File: config.mk
export PLATFORM = ihp-sg13g2
export DESIGN_NAME = seq_scan_ctrl
export DESIGN_NICKNAME = d
export VERILOG_FILES = /design/src/rtl/seq_scan_pkg.sv /design/src/rtl/seq_scan_ctrl_pat_det.sv /design/src/rtl/seq_scan_ctrl.sv
export SDC_FILE = /design/constraint.sdc
export NUM_CORES = 1
export LEC_CHECK = 0
export ABC_AREA = 1
export BUFFER_PORTS_ARGS = -buffer_cell sg13g2_buf_2
export CORE_MARGIN = 22
export CORE_UTILIZATION = 44
export DETAILED_ROUTE_END_ITERATION = 10
export PLACE_DENSITY = 0.64
export SLEW_MARGIN = 0
export SYNTH_ARGS = -nofsm -noshare
export SYNTH_HDL_FRONTEND = slang
export SYNTH_HIERARCHICAL = 1
export SYNTH_SLANG_ARGS = --single-unit
File: constraint.sdc
create_clock -name clk -period 3.8 [get_ports clk]
set_clock_uncertainty 0.05 [all_clocks]
set_input_delay 0.95 -clock clk [delete_from_list [all_inputs] [get_ports clk]]
set_output_delay 0.95 -clock clk [all_outputs]
set_load 0.01 [all_outputs]
File: src/rtl/seq_scan_pkg.sv
// Shared types and default constants for the serial pattern scan controller.
package seq_scan_pkg;

   typedef enum logic [1:0] {
      IDLE  = 2'd0,
      SHIFT = 2'd1,
      DRAIN = 2'd2,
      DONE  = 2'd3
   } state_t;

   localparam int              PLEN    = 4;
   localparam logic [PLEN-1:0] PATTERN = 4'b1010;

endpackage : seq_scan_pkg

File: src/rtl/seq_scan_ctrl_pat_det.sv
// Serial pattern detector: keeps the last PLEN-1 bits and registers a match
// whenever those bits plus the incoming bit equal PATTERN (overlaps allowed).
module pat_det #(
   parameter int                PLEN    = seq_scan_pkg::PLEN,
   parameter logic [PLEN-1:0]   PATTERN = seq_scan_pkg::PATTERN
) (
   input  logic clk,
   input  logic reset,
   input  logic en,
   input  logic clr,
   input  logic bit_in,
   output logic match
);
   import seq_scan_pkg::*;

   logic [PLEN-2:0] hist_r;
   logic [PLEN-1:0] window_s;
   logic            match_r;

   // Candidate window formed by the stored history and the bit being consumed
   always_comb begin
      window_s = {hist_r, bit_in};
   end

   // History shift and one-cycle match pulse; clear wins over consume
   always_ff @(posedge clk or posedge reset) begin
      if (reset) begin
         hist_r  <= {(PLEN-1){1'b0}};
         match_r <= 1'b0;
      end else if (clr) begin
         hist_r  <= {(PLEN-1){1'b0}};
         match_r <= 1'b0;
      end else if (en) begin
         hist_r  <= window_s[PLEN-2:0];
         match_r <= (window_s == PATTERN);
      end else begin
         hist_r  <= hist_r;
         match_r <= 1'b0;
      end
   end

   assign match = match_r;

endmodule : pat_det

File: src/rtl/seq_scan_ctrl.sv
// Feeds parallel words MSB-first into pat_det, counts matches per word and
// returns count / found / first-match position over a valid/ready interface.
module seq_scan_ctrl #(
   parameter int                WIDTH   = 16,
   parameter int                PLEN    = seq_scan_pkg::PLEN,
   parameter logic [PLEN-1:0]   PATTERN = seq_scan_pkg::PATTERN,
   parameter int                CW      = $clog2(WIDTH + 1),
   parameter int                PW      = $clog2(WIDTH)
) (
   input  logic             clk,
   input  logic             reset,
   input  logic             in_valid,
   output logic             in_ready,
   input  logic [WIDTH-1:0] in_data,
   input  logic             in_chain,
   input  logic             abort,
   output logic             out_valid,
   input  logic             out_ready,
   output logic [CW-1:0]    out_count,
   output logic             out_found,
   output logic [PW-1:0]    out_first,
   output logic             busy
);
   import seq_scan_pkg::*;

   localparam logic [CW-1:0] CNT_MAX  = {CW{1'b1}};
   localparam logic [CW-1:0] LAST_BIT = CW'(WIDTH - 1);

   state_t           state_r;
   logic [WIDTH-1:0] sr_r;
   logic [CW-1:0]    bitcnt_r;
   logic [CW-1:0]    cnt_r;
   logic             found_r;
   logic [PW-1:0]    first_r;
   logic             in_ready_r;
   logic             out_valid_r;
   logic [CW-1:0]    out_count_r;
   logic             out_found_r;
   logic [PW-1:0]    out_first_r;
   logic             busy_r;

   logic             accept_s;
   logic             abort_s;
   logic             det_en_s;
   logic             det_clr_s;
   logic             match_s;
   logic [CW-1:0]    cnt_next_s;
   logic             found_next_s;
   logic [PW-1:0]    first_next_s;

   // Detector sequencing: consume in SHIFT, clear on unchained accept or abort
   always_comb begin
      accept_s  = (state_r == IDLE) && in_valid && in_ready_r;
      abort_s   = ((state_r == SHIFT) || (state_r == DRAIN)) && abort;
      det_en_s  = (state_r == SHIFT);
      det_clr_s = (accept_s && !in_chain) || abort_s;
   end

   pat_det #(
      .PLEN    (PLEN),
      .PATTERN (PATTERN)
   ) u_det (
      .clk    (clk),
      .reset  (reset),
      .en     (det_en_s),
      .clr    (det_clr_s),
      .bit_in (sr_r[WIDTH-1]),
      .match  (match_s)
   );

   // Match bookkeeping; the match seen now belongs to bit bitcnt_r-1
   always_comb begin
      cnt_next_s   = cnt_r;
      found_next_s = found_r;
      first_next_s = first_r;
      if (match_s) begin
         if (cnt_r != CNT_MAX) begin
            cnt_next_s = cnt_r + CW'(1);
         end else begin
            cnt_next_s = cnt_r;
         end
         found_next_s = 1'b1;
         if (!found_r) begin
            first_next_s = PW'(bitcnt_r - CW'(1));
         end else begin
            first_next_s = first_r;
         end
      end else begin
         cnt_next_s   = cnt_r;
         found_next_s = found_r;
         first_next_s = first_r;
      end
   end

   // Controller FSM with registered handshake and result outputs
   always_ff @(posedge clk or posedge reset) begin
      if (reset) begin
         state_r     <= IDLE;
         sr_r        <= {WIDTH{1'b0}};
         bitcnt_r    <= {CW{1'b0}};
         cnt_r       <= {CW{1'b0}};
         found_r     <= 1'b0;
         first_r     <= {PW{1'b0}};
         in_ready_r  <= 1'b1;
         out_valid_r <= 1'b0;
         out_count_r <= {CW{1'b0}};
         out_found_r <= 1'b0;
         out_first_r <= {PW{1'b0}};
         busy_r      <= 1'b0;
      end else begin
         case (state_r)
            IDLE: begin
               if (accept_s) begin
                  sr_r       <= in_data;
                  bitcnt_r   <= {CW{1'b0}};
                  cnt_r      <= {CW{1'b0}};
                  found_r    <= 1'b0;
                  first_r    <= {PW{1'b0}};
                  in_ready_r <= 1'b0;
                  busy_r     <= 1'b1;
                  state_r    <= SHIFT;
               end else begin
                  state_r    <= IDLE;
               end
            end
            SHIFT: begin
               if (abort_s) begin
                  in_ready_r <= 1'b1;
                  busy_r     <= 1'b0;
                  state_r    <= IDLE;
               end else begin
                  sr_r     <= {sr_r[WIDTH-2:0], 1'b0};
                  bitcnt_r <= bitcnt_r + CW'(1);
                  cnt_r    <= cnt_next_s;
                  found_r  <= found_next_s;
                  first_r  <= first_next_s;
                  if (bitcnt_r == LAST_BIT) begin
                     state_r <= DRAIN;
                  end else begin
                     state_r <= SHIFT;
                  end
               end
            end
            DRAIN: begin
               if (abort_s) begin
                  in_ready_r <= 1'b1;
                  busy_r     <= 1'b0;
                  state_r    <= IDLE;
               end else begin
                  cnt_r   <= cnt_next_s;
                  found_r <= found_next_s;
                  first_r <= first_next_s;
                  state_r <= DONE;
               end
            end
            DONE: begin
               // First DONE cycle publishes; later cycles wait for the consumer
               if (!out_valid_r) begin
                  out_valid_r <= 1'b1;
                  out_count_r <= cnt_r;
                  out_found_r <= found_r;
                  out_first_r <= first_r;
               end else if (out_ready) begin
                  out_valid_r <= 1'b0;
                  in_ready_r  <= 1'b1;
                  busy_r      <= 1'b0;
                  state_r     <= IDLE;
               end else begin
                  state_r     <= DONE;
               end
            end
            default: begin
               state_r     <= IDLE;
               in_ready_r  <= 1'b1;
               out_valid_r <= 1'b0;
               busy_r      <= 1'b0;
            end
         endcase
      end
   end

   assign in_ready  = in_ready_r;
   assign out_valid = out_valid_r;
   assign out_count = out_count_r;
   assign out_found = out_found_r;
   assign out_first = out_first_r;
   assign busy      = busy_r;

endmodule : seq_scan_ctrl

After elaboration in Yosys (flattened, before gate mapping). Index checks and enable logic that the tools add are counted.

Input bits: 22. Word-level logic and storage cells: 92. Register bits: 50. Output and inout port bits: 13.

Equality and inequality tests: 15. Add/subtract/negate cells: 3. Bitwise logic cells: 1. Mux-type cells: 41. Reduce and logical (&&, ||, !) cells: 18.

Operators by type and width (count): $mux 16 (2); $pmux 16 s2 (1); $mux 5 (5); $pmux 5 s2 (2); $mux 4 (4); $mux 1 (15); $ne 2x2->1 const B (6); $add 5x1->5 const B (2); $mux 2 (5); $reduce_and 5->1 (2); $pmux 2 s4 (1); $pmux 4 s2 (1); $reduce_and 4->1 (2); $mux 3 (2); $ne 2x1->1 const B (3); $pmux 1 s3 (2); $reduce_bool 2->1 (3); $eq 5x4->1 const B (1); $ne 5x5->1 const B (1); $eq 2x2->1 const B (2); $eq 4x4->1 const B (1); $logic_and 1x1->1 (4); $sub 4x1->4 const B (1); $reduce_and 3->1 (1); other kinds (8) (9).

Logic depth before layout (Yosys ltp).
Depth in word-level cells: 6. Mapped depth: 8. Mapped depth without buffers: 7.

Cells and area by module. The synthesis kept the hierarchy.

Modules (own cells, without submodules): seq_scan_ctrl (times used 1, sequential area each 2253.5 um^2, area each 4127.7 um^2, cells an instance 269); pat_det (times used 1, sequential area each 196.0 um^2, area each 339.3 um^2, cells an instance 22).

Least setup slack after synthesis. OpenSTA, ideal clock, no wires.

Path type: input to register. From: input port in_valid. To: register u_det.hist_r[1]. Setup slack: 2.209 ns. Arrival time: 1.421 ns. Path buffers: 1. Setup time: 0.120 ns. Required time: 3.630 ns. Stages: 6. Cells stage by stage: nand3_1 buf_4 o21ai_1 inv_1 nand3_1 nand2_1.

Word-level cells in the longest chain between the ends: 5. Elaborated cells on any way between the ends: 6. Classes of those cells: mux (1); reduce/logical (5).

RTL lines: from (decl) (RTL line seq_scan_ctrl.sv:12) `input logic in_valid,`; $logic_and 1x1->1 * (2 in series) (RTL line seq_scan_ctrl.sv:53) `accept_s = (state_r == IDLE) && in_valid && in_ready_r;`; $logic_and 1x1->1 * (RTL line seq_scan_ctrl.sv:56) `det_clr_s = (accept_s && !in_chain) || abort_s;`; $logic_or 1x1->1 * (RTL line seq_scan_ctrl.sv:56); via det_clr_s (RTL line seq_scan_ctrl.sv:45) `logic det_clr_s;`; $mux 3 / $reduce_bool 2->1 (equally long branches); to (signal assigned) (RTL line seq_scan_ctrl_pat_det.sv:28) `hist_r <= {(PLEN-1){1'b0}};`; to (signal assigned) (RTL line seq_scan_ctrl_pat_det.sv:31) `hist_r <= {(PLEN-1){1'b0}};`; to (signal assigned) (RTL line seq_scan_ctrl_pat_det.sv:34) `hist_r <= window_s[PLEN-2:0];`; to (decl) (RTL line seq_scan_ctrl_pat_det.sv:16) `logic [PLEN-2:0] hist_r;`.

Mark *: on every way through the listed nets, which the timed path passes. The rest lies on a longest branch. A chain may end at the register's enable or synchronous reset.

Worst setup path after layout.
From: input port in_valid. To: register sr_r[8].

Word-level cells in the longest chain between the ends: 4.

RTL lines: $logic_and 1x1->1 (2 in series) (RTL line seq_scan_ctrl.sv:53); $ne 2x2->1 (no source line); $reduce_and 3->1 (no source line); to (signal assigned) (RTL line seq_scan_ctrl.sv:99) `sr_r <= {WIDTH{1'b0}};`; to (signal assigned) (RTL line seq_scan_ctrl.sv:114) `sr_r <= in_data;`; to (signal assigned) (RTL line seq_scan_ctrl.sv:132) `sr_r <= {sr_r[WIDTH-2:0], 1'b0};`; to (decl) (RTL line seq_scan_ctrl.sv:30) `logic [WIDTH-1:0] sr_r;`.

Every way passes these cells.

==> run_results.csv <==
group,metric,value,unit
status,status,"finished, final reports clean",
worst_hold_path,hp-start,"out_count[4]$_DFFE_PP0P_",
global_routing,grt_overflow,0,
global_routing,first_global_vias,1950,
synthesis,synthTopCellsByArea,"dfrbpq_1, nand2_1, o21ai_1, inv_1, nor2_1",
route,wirelength,6.64,mm
timing,slew_headroom,0.867,
timing,max_freq,532,MHz
timing,setup-tns-final,0,ns
critical_path,rr_worst_depth,7,
critical_path,r2r_start,"state_r[1]$_DFFE_PP0P_",
cells_and_area,area_growth,10.4,%
floorplan,io_pins,35,
synthesis,synth_ff_type,"dfrbpq_1",
timing,setup_violations,0,
global_routing,grt_pass1_wl,11.1,mm
timing,hold_slack,0.240,ns
critical_path,worstPathRequired,3.85,ns
cells_and_area,drive_gt1_frac,0.155,
power_and_ir_drop,power.density,312,nW/um^2
global_routing,track_usage,0.0457,
synthesis,synthCells,291,
synthesis,yosysUniqueCellTypes,24,
cts,cts_tree,"built",
synthesis,synth_area_leader_cell,"dfrbpq_1",
power_and_ir_drop,p_int,1.15,mW
route,drc,0,
synthesis,syn-num-nets,313,
power_and_ir_drop,seqPwrFrac,0.631,
floorplan,core_area,9860,sq um
cells_and_area,fin_area,4930,sq um
cts,cts_root_buf,"buf_4",
cts,insertion_delay,0.23,ns
worst_hold_path,hold_path.class,"flip-flop to flip-flop",
job,cap_violations,0,
floorplan,die-area,21000,sq um
cts,cts_resized,0,
cells_and_area,finalNonFillerCells,349,
synthesis,synth_top_area_share,0.548,
cells_and_area,num-fill-cells,598,
cts,clockBufferDepth,2,
global_routing,grt_max_degree,9,
power_and_ir_drop,p_leak,325,nW
route,wl_per_cell,19.0,um
timing,period_needed,1.88,ns
floorplan,initial_core_util,0.453,
critical_path,r2r_setup_slack,2.23,ns
timing,rsz0062_at_grt,"false",
cells_and_area,num_antenna_cells,0,
worst_hold_path,holdPathEnd,"out_count[4]$_DFFE_PP0P_",
cts,path_clk_slew,0.04,ns
synthesis,synth_area_per_cell,15.4,sq um
cells_and_area,multiInputGateArea,1640,sq um
synthesis,yosys-top-cells-count,"nand2_1, dfrbpq_1, inv_1",
timing,hold_viol,0,
floorplan,die_x,145,um
synthesis,syn_area,4470,sq um
floorplan,tapCellCount,0,
placement,dp.final_hpwl,5.21,mm
placement,place.port_buffers,34,
timing,finalCritPeriodShare,0.494,
placement,gp_congestion,0.492,
critical_path,cp.arrival,1.93,ns
worst_hold_path,worst_hold_path.num_cells,2,
timing,slew_violations,0,
cts,postCtsSetupBuffers,0,
power_and_ir_drop,clock_power_share,0.134,
cells_and_area,regArea,2450,sq um
cts,numCtsBuffers,9,
route,ant_nets,0,
critical_path,startpoint_type,"input pin",
cts,h-tree-depth,3,
critical_path,crit-reg2reg-capture,"sr_r[8]$_DFFE_PP0P_",
cts,hold_buffers,0,
critical_path,crit_type,"input pin to flip-flop",
power_and_ir_drop,p_comb_frac,0.235,
placement,place_area,4770,sq um
power_and_ir_drop,switching_share,0.255,
synthesis,yosysWarnings,4,
critical_path,cp_max_fo,8,
power_and_ir_drop,ir_drop,4.08,mV
global_routing,antenna_found_initial,0,
route,routed_via_density,5.36,
floorplan,die_h,145,um
timing,worstMarginPinSlew,0.335,ns
synthesis,ys_seq_area_frac,0.548,
route,drtIter0Drc,68,
placement,place_inst,334,
route,num_vias,1871,
floorplan,rows,26,
critical_path,crit_path_end_kind,"flip-flop",
synthesis,ys_seq_elements,50,
route,drt-pass1-iter-count,4,
cells_and_area,nets,367,
timing,drv_fanout,0,
power_and_ir_drop,p_switching,393,uW
cts,cts_sinks,50,
synthesis,yosysMostFrequentCell,"nand2_1",
-- worst max path at each step --
stage,to,slack (ns),startpoint
after floorplan,bitcnt_r[0]$_DFFE_PP0P_,1.79,reset
after global placement,sr_r[10]$_DFFE_PP0P_,1.74,in_valid
after detailed placement,sr_r[8]$_DFFE_PP0P_,1.68,in_valid
after CTS,sr_r[8]$_DFFE_PP0P_,1.93,in_valid
after global routing,sr_r[8]$_DFFE_PP0P_,1.80,in_valid
final,sr_r[8]$_DFFE_PP0P_,1.92,in_valid
-- power by group through the flow --
| stage | logic (mW) | registers, mW | clock network, mW |
|---|---|---|---|
| 2_1_floorplan | 0.317 | 0.968 | 0 |
| 6_report | 0.362 | 0.972 | 0.206 |
| 4_1_cts | 0.365 | 0.974 | 0.213 |
| 5_1_grt | 0.420 | 0.984 | 0.231 |
| 3_3_place_gp | 0.356 | 0.981 | 0 |
| 3_5_place_dp | 0.363 | 0.984 | 0 |
-- area by class of cell --
class                   count  area share
flip-flops and latches     50       0.497
clock inverters             6     0.00662
clock buffers               9      0.0265
repair buffers             52      0.0891
inverters                  43      0.0486
multi-input cells         189       0.332
-- cells in the final DEF, fill, tap and decap left out, drive strengths merged --
master / Yosys / layout
xor2: 1 / 1
nor2b: 6 / 6
buf: 9 / 61
nand4: 1 / 1
o21ai: 39 / 39
nand3: 12 / 12
nand2: 78 / 78
nor2: 24 / 24
mux2: 6 / 6
a21o: 1 / 1
a21oi: 10 / 10
a22oi: 1 / 1
inv: 43 / 49
dfrbpq: 50 / 50
nor3: 6 / 6
nand2b: 4 / 4
-- registers in the layout (all words and copies together) (netlist names), 2 cells and up --
name,flops
out_count,5
cnt_r,5
state_r,2
first_r,4
bitcnt_r,5
u_det/hist_r,3
sr_r,16
out_first,4
-- kinds of logic after synthesis --
group	count (synthesis)	synth area share
AO/OA/AOI/OAI	51	0.108
XOR/XNOR	1	0.00325
buffers and inverters	52	0.0849
flip-flops	50	0.548
multiplexers	6	0.0244
AND/OR/NAND/NOR	131	0.231
-- layer usage --
metal,routed length (um),share of wire,track usage
Metal2,3670,0.55,0.117
Metal5,0,0,0
Metal3,2920,0.44,0.0714
Metal4,52,0.0078,0
-- worst max-delay path: stages --
cell	delay, ns
buf_2	0.06
nand3_1	0.28
nand2_2	0.15
buf_1	0.17
buf_1	0.18
nand2_1	0.09
o21ai_1	0.04
-- per-stage QoR --
step	total power [mW]	util	setup WS [ns]
4_1_cts	1.55	0.500	1.93
6_report	1.54	0.500	1.92
2_1_floorplan	1.29	-	1.79
3_5_place_dp	1.35	0.483	1.68
3_3_place_gp	1.34	0.483	1.74
5_1_grt	1.63	0.500	1.80
(Power assumes the default switching activity.)
